$ cat src/rtl/mux4_arbiter_if.sv
// Handshake/bus bundle between four requesters, the arbiter and its consumer.
// master = requester/consumer side, slave = arbiter side.
interface mux4_arbiter_if #(
  parameter int unsigned DATA_W = 32
) ();

  logic [3:0]        req;
  logic [DATA_W-1:0] data0;
  logic [DATA_W-1:0] data1;
  logic [DATA_W-1:0] data2;
  logic [DATA_W-1:0] data3;
  logic [3:0]        ack;
  logic [1:0]        sel;
  logic [DATA_W-1:0] out_data;
  logic              out_valid;
  logic              out_ready;

  modport master (
    output req, data0, data1, data2, data3, out_ready,
    input  ack, sel, out_data, out_valid
  );

  modport slave (
    input  req, data0, data1, data2, data3, out_ready,
    output ack, sel, out_data, out_valid
  );

endinterface

$ cat src/rtl/mux4_arbiter.sv
// Four-requester arbiter feeding a single registered output slot (mux4 select on sel).
// Define MUX4_ARB_FIXED_PRIO_EN for fixed lowest-index priority; default is round robin.
module mux4_arbiter #(
  parameter int unsigned DATA_W = 32
) (
  input logic          clk,
  input logic          rst_n,
  mux4_arbiter_if.slave bus
);

  localparam logic [0:0] IDLE = 1'b0;
  localparam logic [0:0] FULL = 1'b1;

  logic [0:0]        state_q, state_d;
  logic [3:0]        ack_q, ack_d;
  logic [1:0]        sel_q, sel_d;
  logic [DATA_W-1:0] data_q, data_d;
  logic              valid_q;

  logic              any_req_c;
  logic              load_c;
  logic [1:0]        win_c;
  logic [DATA_W-1:0] win_data_c;

  assign any_req_c = |bus.req;
  // Output slot is free when empty, or when the held word leaves on this edge.
  assign load_c    = any_req_c && ((state_q == IDLE) || bus.out_ready);

`ifdef MUX4_ARB_FIXED_PRIO_EN
  // Lowest-numbered requester always wins.
  always_comb begin
    win_c = 2'd0;
    for (int i = 3; i >= 0; i--) begin
      if (bus.req[i]) win_c = 2'(i);
    end
  end
`else
  logic [1:0] ptr_q, ptr_d;
  logic [1:0] idx_c;
  logic       found_c;

  // Search upward from ptr+1 with wrap; k=4 lands back on ptr itself.
  always_comb begin
    win_c   = 2'd0;
    idx_c   = 2'd0;
    found_c = 1'b0;
    for (int k = 1; k <= 4; k++) begin
      idx_c = ptr_q + 2'(k);
      if (!found_c && bus.req[idx_c]) begin
        win_c   = idx_c;
        found_c = 1'b1;
      end
    end
  end

  assign ptr_d = load_c ? win_c : ptr_q;

  // Reset to 3 so requester 0 is searched first.
  always_ff @(posedge clk or negedge rst_n) begin
    if (!rst_n) ptr_q <= 2'd3;
    else        ptr_q <= ptr_d;
  end
`endif

  always_comb begin
    win_data_c = bus.data0;
    case (win_c)
      2'd0:    win_data_c = bus.data0;
      2'd1:    win_data_c = bus.data1;
      2'd2:    win_data_c = bus.data2;
      default: win_data_c = bus.data3;
    endcase
  end

  // Next-state and next-output logic.
  always_comb begin
    state_d = state_q;
    ack_d   = 4'b0000;
    sel_d   = sel_q;
    data_d  = data_q;
    case (state_q)
      IDLE: if (any_req_c) state_d = FULL;
      FULL: if (bus.out_ready) state_d = any_req_c ? FULL : IDLE;
      default: state_d = IDLE;
    endcase
    if (load_c) begin
      ack_d  = 4'b0001 << win_c;
      sel_d  = win_c;
      data_d = win_data_c;
    end
  end

  always_ff @(posedge clk or negedge rst_n) begin
    if (!rst_n) begin
      state_q <= IDLE;
      ack_q   <= 4'b0000;
      sel_q   <= 2'd0;
      data_q  <= '0;
      valid_q <= 1'b0;
    end else begin
      state_q <= state_d;
      ack_q   <= ack_d;
      sel_q   <= sel_d;
      data_q  <= data_d;
      valid_q <= (state_d == FULL);
    end
  end

  assign bus.ack       = ack_q;
  assign bus.sel       = sel_q;
  assign bus.out_data  = data_q;
  assign bus.out_valid = valid_q;

endmodule
$ cat src/flat_wrapper.sv
// flat-port wrapper written by rule: the top's interface ports become plain ports
module mux4_arbiter_flat 
#(
  parameter int unsigned DATA_W = 32
)
  (clk, rst_n, bus_req, bus_data0, bus_data1, bus_data2, bus_data3, bus_out_ready, bus_ack, bus_sel, bus_out_data, bus_out_valid);
  mux4_arbiter_if #(.DATA_W(DATA_W)) bus_i ();
  input logic clk;
  input logic rst_n;
  input wire logic [$bits(bus_i.req)-1:0] bus_req;
  input wire logic [$bits(bus_i.data0)-1:0] bus_data0;
  input wire logic [$bits(bus_i.data1)-1:0] bus_data1;
  input wire logic [$bits(bus_i.data2)-1:0] bus_data2;
  input wire logic [$bits(bus_i.data3)-1:0] bus_data3;
  input wire logic [$bits(bus_i.out_ready)-1:0] bus_out_ready;
  output wire logic [$bits(bus_i.ack)-1:0] bus_ack;
  output wire logic [$bits(bus_i.sel)-1:0] bus_sel;
  output wire logic [$bits(bus_i.out_data)-1:0] bus_out_data;
  output wire logic [$bits(bus_i.out_valid)-1:0] bus_out_valid;
  assign bus_i.req = bus_req;
  assign bus_i.data0 = bus_data0;
  assign bus_i.data1 = bus_data1;
  assign bus_i.data2 = bus_data2;
  assign bus_i.data3 = bus_data3;
  assign bus_i.out_ready = bus_out_ready;
  assign bus_ack = bus_i.ack;
  assign bus_sel = bus_i.sel;
  assign bus_out_data = bus_i.out_data;
  assign bus_out_valid = bus_i.out_valid;
  mux4_arbiter #(.DATA_W(DATA_W)) u_core (.clk(clk), .rst_n(rst_n), .bus(bus_i));
endmodule
$ cat config.mk
export PLATFORM = asap7
export DESIGN_NAME = mux4_arbiter_flat
export DESIGN_NICKNAME = d
export VERILOG_FILES = /design/src/rtl/mux4_arbiter_if.sv /design/src/rtl/mux4_arbiter.sv /design/src/flat_wrapper.sv
export SDC_FILE = /design/constraint.sdc
export NUM_CORES = 1
export LEC_CHECK = 0
export BUFFER_PORTS_ARGS = -buffer_cell BUFx2_ASAP7_75t_R
export CAP_MARGIN = 20
export CORE_UTILIZATION = 30
export CORNER = BC
export CTS_CLUSTER_DIAMETER = 50
export DETAILED_ROUTE_END_ITERATION = 10
export GPL_ROUTABILITY_DRIVEN = 0
export SYNTH_ARGS = -nofsm -noshare
export SYNTH_HDL_FRONTEND = slang
export SYNTH_SLANG_ARGS = --single-unit
$ cat constraint.sdc
# times in ps, capacitances in fF
create_clock -name clk -period 330 [get_ports clk]
set_input_delay 0 -clock clk [delete_from_list [all_inputs] [get_ports clk]]
set_output_delay 0 -clock clk [all_outputs]
set_load 2 [all_outputs]
# Yosys cells after proc, flatten, opt, wreduce, memory -nomap -nowiden
# Index checks and enable logic that the tools add are counted.
[op_classes]
n_addsub = 3
order_cmp = 4
n_eq_ne = 2
shift = 1
muxes = 20
bitwise_logic = 1
n_reduce_logical = 10
[op_table]
columns = ["operator", "n"]
rows = [
  ["$pmux W32 S3", 1],
  ["$lt A2 B3 Y1 const B", 4],
  ["$mux W1", 9],
  ["$bmux W1 S2", 4],
  ["$mux W2", 4],
  ["$add A2 B2 Y2 const B", 2],
  ["$logic_and A1 B1 Y1", 4],
  ["$mux W4", 1],
  ["$reduce_or A4 Y1", 1],
  ["$shl A1 B2 Y4 const A", 1],
  ["$logic_not A1 Y1", 3],
  ["$add A2 B1 Y2 const B", 1],
  ["$eq A2 B1 Y1 const B", 1],
  ["$eq A2 B2 Y1 const B", 1],
  ["$logic_not A2 Y1", 1],
  ["$pmux W1 S2", 1],
  ["$logic_or A1 B1 Y1", 1],
  ["$not A1 Y1", 1],
]
[totals]
reg_bits = 41
out_inout_bits = 39

# Logic depth before layout (Yosys ltp)
# Gate-level depths: netlist of run 1.
[depth]
word_depth = 15
mapped_depth = 8
depth_no_buf = 5

# Worst setup path after synthesis of run 1
# No wires, ideal clock.
[synth_timing]
kind = "register -> register"
startpoint = "register u_core.ptr_q[0]"
endpoint = "register u_core.data_q[23] (netlist: u_core.bus.out_data[23])"
t_arrival_ps = 179.9
t_required_ps = 315.3
path_slack_ps = 135.4
stages_incl_launch_ff = 9
n_path_buf = 3
path_cell_list = "DFFASRHQNx1 BUFx6f AND2x2 AO221x1 BUFx3 BUFx3 AND2x2 OA21x2 OA22x2"
[synth_between]
elab_chain_cells = 15
elab_cells_between_ends = 28
[synth_lines]
columns = ["element", "line_no", "source"]
rows = [
  ["start: declaration", "mux4_arbiter.sv:38", "logic [1:0] ptr_q, ptr_d;"],
  ["start signal: assignment", "mux4_arbiter.sv:61", "else ptr_q <= ptr_d;"],
  ["$add A2 B1 Y2", "mux4_arbiter.sv:48", "idx_c = ptr_q + 2'(k);"],
  ["$bmux W1 S2", "mux4_arbiter.sv:49", "if (!found_c && bus.req[idx_c]) begin"],
  ["$mux W1 (implied by the code)", "mux4_arbiter.sv:49", ""],
  ["$mux W1", "mux4_arbiter.sv:49", ""],
  ["$logic_not A1 Y1", "mux4_arbiter.sv:49", ""],
  ["$logic_and A1 B1 Y1", "mux4_arbiter.sv:49", ""],
  ["$mux W1", "mux4_arbiter.sv:49", ""],
  ["$logic_not A1 Y1", "mux4_arbiter.sv:49", ""],
  ["$logic_and A1 B1 Y1", "mux4_arbiter.sv:49", ""],
  ["$mux W1", "mux4_arbiter.sv:49", ""],
  ["$logic_not A1 Y1", "mux4_arbiter.sv:49", ""],
  ["$logic_and A1 B1 Y1", "mux4_arbiter.sv:49", ""],
  ["$mux W2 *", "mux4_arbiter.sv:49", ""],
  ["$eq A2 B2 Y1 (tied with other cells)", "mux4_arbiter.sv:67", "case (win_c)"],
  ["$pmux W32 S3 *", "mux4_arbiter.sv:67", ""],
  ["end signal: assignment", "mux4_arbiter.sv:104", "data_q <= data_d;"],
  ["end: declaration", "mux4_arbiter.sv:17", "logic [DATA_W-1:0] data_q, data_d;"],
]
# Mark *: on every way between the ends. The rest lies on a longest branch, timed or not. The select of a mux whose other input is x is not followed.
# A chain may end at the register's enable or synchronous reset.

# Worst setup path after layout of run 1
[layout_timing]
startpoint = "register u_core.ptr_q[1]"
endpoint = "register u_core.data_q[25] (netlist: u_core.bus.out_data[25])"
# Same word-level chain as after synthesis.

==> flow_metrics.env, run 1 <==
export IMPL_status="finished, final reports clean"
export IMPL_grt_pass1_wl_um=2150
export IMPL_min_from="bus_data1[11]"
export IMPL_p_per_area_nw_per_um2=12600
export IMPL_clk_pin_slew_ps=18
export IMPL_cp_start_kind="register"
export IMPL_antenna_cells=0
export IMPL_grt_usage_pct=8.71
export IMPL_cts_max_level=2
export IMPL_p_int_mw=0.552
export IMPL_path_max_fanout=25
export IMPL_worstSetupEndpointType="register"
export IMPL_synthCells=315
export IMPL_fin_crit_ps=278
export IMPL_drive_gt1_share_pct=66.6
export IMPL_yosysSeqAreaShare_pct=36.4
export IMPL_cap_viol_max_count=0
export IMPL_critPathArrivalTime_ps=310
export IMPL_drt_pass1_iter_count=4
export IMPL_synthArstFlopShare_pct=100
export IMPL_yosys_top_cells_area="DFFASRHQNx1 36%, AND2x2 11%, OA22x2 7.5%"
export IMPL_clock_latency_ps=42
export IMPL_min_to="u_core.bus.out_data[11]$_DFFE_PN0P_"
export IMPL_num_nets_final=775
export IMPL_yosys_warnings=1
export IMPL_grt_pass1_vias=4436
export IMPL_io_pins=174
export IMPL_yosysMostFrequentCell="AND2x2"
export IMPL_drc_errors=0
export IMPL_fin_total_pwr_mw=0.852
export IMPL_worstReg2RegStart="u_core.ptr_q[1]$_DFFE_PN1P_"
export IMPL_relSlewSlack_pct=57.6
export IMPL_wl_per_cell_um=1.96
export IMPL_cts_tree="built"
export IMPL_via_per_inst=6.36
export IMPL_synth_top_area_share_pct=36.4
export IMPL_post_dp_hpwl_um=1030
export IMPL_netlist_area_sq_um=42.7
export IMPL_numCtsBuffers=5
export IMPL_syn_area_per_cell_sq_um=0.136
export IMPL_p_sw_mw=0.300
export IMPL_min_path_type="in -> reg"
export IMPL_skew_ps=2.40
export IMPL_dieArea_sq_um=194
export IMPL_leakage_nw=34.1
export IMPL_ys_top_cells_by_count="53 x AND2x2, 44 x INVx1, 41 x DFFASRHQNx1, 26 x OA21x2, 24 x AO32x1"
export IMPL_p_seq_share_pct=29.8
export IMPL_hold_viol_final=0
export IMPL_ir_drop_mv=4.14
export IMPL_drv_slew=0
export IMPL_switching_share_pct=35.3
export IMPL_setup_viol=0
export IMPL_die_w_um=13.9
export IMPL_rr_worst_depth=7
export IMPL_rows=43
export IMPL_rsz0062_at_grt="no"
export IMPL_synth_distinct_cells=27
export IMPL_ant_nets=0
export IMPL_fmax_ghz=3.59
export IMPL_chipHeight_um=13.9
export IMPL_portBuffers=173
export IMPL_r2r_end="u_core.bus.out_data[25]$_DFFE_PN0P_"
export IMPL_tightest_slew_ps=136
export IMPL_initial_core_util_pct=31.0
export IMPL_synth_ff_type="DFFASRHQNx1"
export IMPL_ctsRootBufferMaster="BUFx4"
export IMPL_area_delta_synth_final_pct=59.0
export IMPL_cts_buffer_depth=2
export IMPL_cts_setup_buffers=0
export IMPL_core_sq_um=138
export IMPL_clock_sinks=41
export IMPL_r2r_slack_ps=52
export IMPL_vias=4622
export IMPL_drt_iter0_drc=94
export IMPL_routed_wirelength_um=1420
export IMPL_totalNegativeSetupSlack_ps=0
export IMPL_critPathRequiredTime_ps=362
export IMPL_synth_top_area_cell="DFFASRHQNx1"
export IMPL_synth_seq_cells=41
export IMPL_critPathKind="reg -> reg"
export IMPL_clkPwrFrac_pct=13.7
export IMPL_grt_max_degree=35
export IMPL_whs_path_depth=4
export IMPL_p_comb_share_pct=56.5
export IMPL_globalRouteOverflowTotal=0
export IMPL_period_share_pct=84.4
-- through the flow --
step / instance area (sq um) / std cells / utilization, % / setup slack [ps] / hold slack (ps)
final: 67.9 / 727 / 49.2 / 51.5 / 0.754
after CTS: 67.6 / 723 / 49.0 / 55.8 / -6.39
after global placement: 57.6 / 592 / 41.8 / 83.3 / 23.0
after detailed placement: 57.9 / 593 / 42.0 / 77.8 / 22.5
after floorplan: 44.5 / 355 / - / 135 / -25.8
after global routing: 67.9 / 727 / 49.2 / 45.5 / 0.0833
-- timing repair --
action	4_1_cts	5_1_grt
resized for setup	0	0
endpoints found under the hold margin	75	4
hold buffers	122	4
-- layer usage --
metal | wire length [um] | vias up | track usage (%) | share of wire [%]
M1 | - | 1753 | - | -
M2 | 477 | 2421 | 17.4 | 33
M3 | 655 | 311 | 17.1 | 46
M4 | 147 | 137 | 3.00 | 10
M5 | 143 | 0 | 5.29 | 10
M6 | 0 | 0 | 0 | 0
M7 | 0 | - | 0 | 0
-- power groups by stage --
stage	registers, mW	logic [mW]	clock network (mW)
after floorplan	0.250	0.305	0
after global placement	0.258	0.402	0
after detailed placement	0.259	0.404	0
after CTS	0.254	0.479	0.121
after global routing	0.257	0.502	0.125
final	0.254	0.481	0.117
-- state kept, by name (all words and copies together) (netlist names) --
name,count
u_core.state_q,1
u_core.bus.ack,4
u_core.bus.sel,2
u_core.bus.out_data,32
u_core.ptr_q,2
-- cells in the final DEF, fill, tap and decap left out, drive strengths merged, types with 3 or more instances in the layout --
| cell | Yosys | final |
|---|---|---|
| NAND2 | 14 | 14 |
| AND2 | 53 | 53 |
| OAI21 | 3 | 3 |
| OA22 | 22 | 22 |
| INV | 44 | 45 |
| AO32 | 24 | 24 |
| AO221 | 17 | 17 |
| OA21 | 26 | 26 |
| DFFASRHQN | 41 | 41 |
| AOI221 | 3 | 3 |
| AO21 | 12 | 12 |
| NOR2 | 6 | 6 |
| TIEHI | 1 | 41 |
| BUF | 26 | 311 |
| AOI21 | 4 | 4 |
| AO222 | 10 | 10 |
-- logic make-up (layout without fill, tap and decap cells) --
| group | after synthesis | in the layout | share of synthesized area, % |
|---|---|---|---|
| AOI/OAI and AO/OA | 124 | 124 | 37.0 |
| other | 1 | 41 | 0.102 |
| and+or+nand+nor | 79 | 79 | 16.5 |
| buffers and inverters | 70 | 356 | 10.0 |
| DFF | 41 | 41 | 36.4 |
-- critical path, cell delays in order (launching register included) --
cell         delay [ps]
DFFASRHQNx1          71
INVx1                25
AND3x1               22
AO21x1               64
AO221x1              36
BUFx2                15
OA22x2               15
BUFx2                12
-- layout make-up --
| cell class | instances | area (sq um) |
|---|---|---|
| tie | 41 | 1.79 |
| fill | 760 | 70.0 |
| multi-input combinational | 203 | 22.8 |
| clock inverter | 1 | 0.0729 |
| sequential | 41 | 15.5 |
| tap | 86 | 2.51 |
| timing repair buffer | 304 | 22.4 |
| clock buffer | 7 | 0.758 |
| inverter | 44 | 1.92 |
-- worst max-delay path by stage --
stage / start / endpoint / slack (ps) / cells past startpoint
6_report: u_core.ptr_q[1]$_DFFE_PN1P_ / u_core.bus.out_data[25]$_DFFE_PN0P_ / 52 / 7
5_1_grt: u_core.ptr_q[1]$_DFFE_PN1P_ / u_core.bus.out_data[25]$_DFFE_PN0P_ / 45 / 7
4_1_cts: u_core.ptr_q[1]$_DFFE_PN1P_ / u_core.bus.out_data[25]$_DFFE_PN0P_ / 56 / 7
3_5_place_dp: u_core.ptr_q[1]$_DFFE_PN1P_ / u_core.bus.out_data[25]$_DFFE_PN0P_ / 78 / 5
3_3_place_gp: u_core.ptr_q[1]$_DFFE_PN1P_ / u_core.bus.out_data[25]$_DFFE_PN0P_ / 83 / 5
2_1_floorplan: u_core.ptr_q[0]$_DFFE_PN1P_ / u_core.bus.out_data[23]$_DFFE_PN0P_ / 135 / 8
Note: power is estimated with default switching activity, not from simulation.
==> inputs of run 2 (changes only) <==
==> constraint.sdc (replaced) <==
# times in ps, capacitances in fF
create_clock -name clk -period 288 [get_ports clk]
set_input_delay 0 -clock clk [delete_from_list [all_inputs] [get_ports clk]]
set_output_delay 0 -clock clk [all_outputs]
set_load 2 [all_outputs]
==> flow_metrics.env, run 2 (synthesized netlist as in run 1, its figures left out) <==
export IMPL_grt_pass1_wl_um=2120
export IMPL_crit_path_max_incr_delay_ps=72
export IMPL_m4WireLength_um=152
export IMPL_period_share_pct=91.2
export IMPL_placed_cells=595
export IMPL_setup_viol=0
export IMPL_grt_max_degree=39
export IMPL_cts_buffer_depth=2
export IMPL_worstSetupEndpointType="register"
export IMPL_clock_latency_ps=42
export IMPL_worstReg2RegStart="u_core.ptr_q[1]$_DFFE_PN1P_"
export IMPL_grt_pass1_vias=4414
export IMPL_critPathRequiredTime_ps=328
export IMPL_final_common_cell="BUFx2"
export IMPL_use_m2_pct=17.4
export IMPL_globalRouteOverflowTotal=0
export IMPL_use_m3_pct=16.8
export IMPL_tightest_slew_ps=138
export IMPL_core_sq_um=138
export IMPL_cp_slowest_cell="DFFASRHQNx1"
export IMPL_cap_viol_max_count=0
export IMPL_ir_drop_mv=4.43
export IMPL_chipHeight_um=13.9
export IMPL_min_to="u_core.bus.out_data[17]$_DFFE_PN0P_"
export IMPL_path_cells="OA211x2 > OA21x2 > AO222x2 > BUFx2 > OA21x2 > BUFx2"
export IMPL_r2r_end="u_core.bus.out_data[9]$_DFFE_PN0P_"
export IMPL_postPlaceCellArea_sq_um=57.9
export IMPL_relSlewSlack_pct=57.0
export IMPL_regArea_sq_um=15.5
export IMPL_min_path_type="in -> reg"
export IMPL_clock_sinks=41
export IMPL_m2_length_um=475
export IMPL_wl_per_cell_um=1.96
export IMPL_drive_gt1_share_pct=67.0
export IMPL_rsz0062_at_grt="no"
export IMPL_mostFrequentLayoutCells="306 x BUFx2, 53 x AND2x2, 44 x INVx1"
export IMPL_ant_nets=0
export IMPL_rows=43
export IMPL_drv_slew=0
export IMPL_postLayoutCoreUtil_pct=49.6
export IMPL_dieArea_sq_um=194
export IMPL_fin_crit_ps=263
export IMPL_area_delta_synth_final_pct=60.1
export IMPL_drt_pass1_iter_count=4
export IMPL_fin_area_sq_um=68.4
export IMPL_drt_iter0_drc=62
export IMPL_vias=4605
export IMPL_critPathArrivalTime_ps=303
export IMPL_m3_length_um=669
export IMPL_instances_no_fill=735
export IMPL_grt_usage_pct=8.60
export IMPL_grt_m4_usage_pct=2.83
export IMPL_p_per_area_nw_per_um2=14400
export IMPL_hold_viol_final=0
export IMPL_cts_max_level=2
export IMPL_via_per_inst=6.27
export IMPL_leakage_nw=34.4
export IMPL_routed_wirelength_um=1440
export IMPL_ctsRootBufferMaster="BUFx4"
export IMPL_antenna_cells=0
export IMPL_io_pins=174
export IMPL_cp_start_kind="register"
export IMPL_skew_ps=2.22
export IMPL_numCtsBuffers=5
export IMPL_drc_errors=0
export IMPL_status="finished, final reports clean"
export IMPL_cts_tree="built"
export IMPL_die_w_um=13.9
export IMPL_busiest_layer="M2"
export IMPL_clk_pin_slew_ps=19
export IMPL_whs_path_depth=4
export IMPL_multi_input_area_sq_um=22.8
export IMPL_min_from="bus_data1[17]"
export IMPL_portBuffers=173
export IMPL_path_max_fanout=34
export IMPL_fill_cells=772
export IMPL_rr_worst_depth=6
export IMPL_post_dp_hpwl_um=1010
export IMPL_num_nets_final=783
export IMPL_initial_core_util_pct=31.0
export IMPL_largest_reg_flops=32
export IMPL_critPathKind="reg -> reg"
export IMPL_r2r_slack_ps=25
export IMPL_totalNegativeSetupSlack_ps=0
export IMPL_fmax_ghz=3.81
==> run 2: power breakdown <==
group	switching (mW)	internal (mW)	leakage, nW
Combinational	0.243	0.314	28.9
Sequential	0.0316	0.260	4.87
Clock	0.0714	0.0635	0.625
==> run 2: worst max path at each step <==
stage                     slack [ps]                         from                                  end  cells past startpoint
after floorplan                   93  u_core.ptr_q[0]$_DFFE_PN1P_  u_core.bus.out_data[23]$_DFFE_PN0P_                      8
after CTS                         28  u_core.ptr_q[1]$_DFFE_PN1P_   u_core.bus.out_data[9]$_DFFE_PN0P_                      6
final                             25  u_core.ptr_q[1]$_DFFE_PN1P_   u_core.bus.out_data[9]$_DFFE_PN0P_                      6
after detailed placement          52  u_core.ptr_q[1]$_DFFE_PN1P_  u_core.bus.out_data[31]$_DFFE_PN0P_                      4
after global placement            53  u_core.ptr_q[1]$_DFFE_PN1P_   u_core.bus.out_data[1]$_DFFE_PN0P_                      4
after global routing              18  u_core.ptr_q[1]$_DFFE_PN1P_  u_core.bus.out_data[28]$_DFFE_PN0P_                      8
==> run 2: cell type report <==
type / count / area share [%]
well taps: 86 / 3.67
clock inverters: 1 / 0.107
multi-input cells: 203 / 33.4
clock buffers: 7 / 1.11
tie cells: 41 / 2.62
repair buffers: 312 / 33.5
inverters: 44 / 2.82
flip-flops and latches: 41 / 22.7
==> run 2: stage by stage <==
stage / power (mW) / setup slack, ps / hold slack [ps]
finish: 0.983 / 25.5 / 1.25
global route: 1.02 / 17.6 / 0.101
CTS: 0.980 / 27.9 / -11.5
detailed placement: 0.761 / 51.9 / 22.9
global placement: 0.758 / 53.2 / 23.2
floorplan: 0.636 / 93.4 / -25.8
==> run 2: repair_timing <==
item                      CTS  global route
setup buffers               0             0
hold buffers              121            11
gates resized for setup     0             0
hold endpoints to repair   75             6
==> run 2: routing by layer <==
metal	share of wire, %	up-vias
M7	0	-
M6	0	0
M2	33	2368
M3	46	341
M4	11	127
M1	-	1769
M5	9.9	0
==> run 2: critical path, delay by kind of cell, from the launching register on <==
kind | cells | cell delay (ps)
compound gates | 4 | 158
buf+inv | 2 | 27
flops | 1 | 72
==> inputs of run 3 (changes only) <==
--- a/config.mk
+++ b/config.mk
@@ -7,11 +7,13 @@
 export LEC_CHECK = 0
 export BUFFER_PORTS_ARGS = -buffer_cell BUFx2_ASAP7_75t_R
 export CAP_MARGIN = 20
-export CORE_UTILIZATION = 30
+export CORE_UTILIZATION = 49
 export CORNER = BC
+export CTS_BUF_LIST = BUFx4_ASAP7_75t_R BUFx8_ASAP7_75t_R
 export CTS_CLUSTER_DIAMETER = 50
 export DETAILED_ROUTE_END_ITERATION = 10
 export GPL_ROUTABILITY_DRIVEN = 0
+export PLACE_DENSITY = 0.95
 export SYNTH_ARGS = -nofsm -noshare
 export SYNTH_HDL_FRONTEND = slang
 export SYNTH_SLANG_ARGS = --single-unit
==> flow_metrics.env, run 3 (synthesized netlist as in run 1, its figures left out) <==
export IMPL_portBuffers=173
export IMPL_leakage_nw=33.2
export IMPL_rr_worst_depth=9
export IMPL_post_dp_hpwl_um=1000
export IMPL_whs_ps=-0.399
export IMPL_ir_drop_mv=4.82
export IMPL_critPathArrivalTime_ps=296
export IMPL_fill_cells=374
export IMPL_grt_pass1_wl_um=2170
export IMPL_post_cts_resized=0
export IMPL_cp_slowest_cell="DFFASRHQNx1"
export IMPL_cts_buffer_depth=2
export IMPL_drt_pass1_iter_count=4
export IMPL_numCtsBuffers=5
export IMPL_tightest_slew_ps=120
export IMPL_cts_tree="built"
export IMPL_failed_checks="hold timing"
export IMPL_worstSetupEndpointType="register"
export IMPL_clock_latency_ps=42
export IMPL_rsz0062_at_grt="no"
export IMPL_fin_crit_ps=266
export IMPL_cp_start_kind="register"
export IMPL_grt_pass1_vias=4744
export IMPL_min_path_type="in -> reg"
export IMPL_cap_viol_max_count=0
export IMPL_totalNegativeSetupSlack_ps=0
export IMPL_wl_per_cell_um=2.09
export IMPL_via_per_inst=6.83
export IMPL_dieArea_sq_um=128
export IMPL_critPathRequiredTime_ps=318
export IMPL_path_cells="BUFx3 > INVx1 > AND3x1 > AO21x1 > BUFx3 > AO221x1 > BUFx2 > OA22x2 > BUFx2"
export IMPL_p_per_area_nw_per_um2=14700
export IMPL_skew_ps=2.58
export IMPL_largest_reg_flops=32
export IMPL_drv_slew=0
export IMPL_grt_max_degree=35
export IMPL_multi_input_area_sq_um=22.8
export IMPL_crit_path_max_incr_delay_ps=61
export IMPL_whs_path_depth=4
export IMPL_area_delta_synth_final_pct=54.1
export IMPL_io_pins=174
export IMPL_die_w_um=11.3
export IMPL_ant_nets=0
export IMPL_core_sq_um=85.3
export IMPL_drc_errors=0
export IMPL_grt_usage_pct=13.5
export IMPL_setup_viol=0
export IMPL_initial_core_util_pct=50.1
export IMPL_postPlaceCellArea_sq_um=57.5
export IMPL_regArea_sq_um=15.5
export IMPL_antenna_cells=0
export IMPL_drive_gt1_share_pct=65.5
export IMPL_status="finished with violations"
export IMPL_vias=4701
export IMPL_ctsRootBufferMaster="BUFx4"
export IMPL_path_max_fanout=15
export IMPL_fin_area_sq_um=65.8
export IMPL_rows=34
export IMPL_mostFrequentLayoutCells="276 x BUFx2, 53 x AND2x2, 44 x INVx1"
export IMPL_chipHeight_um=11.3
export IMPL_final_common_cell="BUFx2"
export IMPL_routed_wirelength_um=1440
export IMPL_fmax_ghz=3.76
export IMPL_num_nets_final=754
export IMPL_cts_max_level=2
export IMPL_period_share_pct=92.2
export IMPL_relSlewSlack_pct=62.6
export IMPL_clock_sinks=41
export IMPL_critPathKind="reg -> reg"
export IMPL_clk_pin_slew_ps=20
export IMPL_hold_viol_final=2
export IMPL_globalRouteOverflowTotal=0
export IMPL_drt_iter0_drc=201
## run 3: power breakdown
part	total, mW	switching (mW)	internal [mW]	leakage, nW
registers	0.291	0.0307	0.260	4.87
logic	0.540	0.244	0.296	27.7
clock network	0.140	0.0724	0.0673	0.658
## run 3: timing repair
action	in CTS	in global routing
setup buffers	0	0
hold buffers	97	6
endpoints found under the hold margin	75	4
## run 3: stage by stage
step | total power [mW] | std cells | util [%] | worst slack, ps
2_1_floorplan | 0.636 | 355 | - | 93.4
3_3_place_gp | 0.750 | 576 | 67.1 | 50.8
3_5_place_dp | 0.760 | 577 | 67.4 | 47.2
4_1_cts | 0.959 | 682 | 76.7 | 27.9
5_1_grt | 0.999 | 688 | 77.2 | 19.4
6_report | 0.970 | 688 | 77.2 | 22.4
## run 3: critical path, delay by kind of cell, from the launching register on
| kind | cells | cell delay [ps] |
|---|---|---|
| AOI/OAI and AO/OA | 3 | 73 |
| buffers and inverters | 5 | 97 |
| DFF | 1 | 61 |
| and+or+nand+nor | 1 | 19 |
## run 3: area by class of cell
| class | count | share of cell area, % |
|---|---|---|
| sequential | 41 | 23.6 |
| multi-input combinational | 203 | 34.7 |
| tie | 41 | 2.72 |
| inverter | 44 | 2.92 |
| timing repair buffer | 283 | 31.7 |
| clock buffer | 7 | 1.20 |
| clock inverter | 1 | 0.111 |
| tap | 68 | 3.01 |
## run 3: path summary, 6_finish.rpt
path | endpoint | slack, ps | startpoint
max | u_core.bus.out_data[18]$_DFFE_PN0P_ | 22 | u_core.ptr_q[1]$_DFFE_PN1P_
min | u_core.bus.out_data[25]$_DFFE_PN0P_ | -0.4 | bus_data0[25]
max reg2reg | u_core.bus.out_data[18]$_DFFE_PN0P_ | 22 | u_core.ptr_q[1]$_DFFE_PN1P_
min reg2reg | u_core.bus.sel[1]$_DFFE_PN0P_ | 39 | u_core.bus.sel[1]$_DFFE_PN0P_
max in group asynchronous | u_core.bus.out_data[10]$_DFFE_PN0P_ | 237 | rst_n
min in group asynchronous | u_core.bus.out_data[1]$_DFFE_PN0P_ | 6 | rst_n
## run 3: metal layers
metal  share of wire [%]  up-vias  routed length, um  GRT usage [%]
M1                     -     1711                  -              -
M2                    25     2331                365           24.7
M3                    50      516                718           30.1
M4                    14      143                208           4.02
M5                    10        0                145           6.86
M6                     0        0                  0              0
M7                     0        -                  0              0
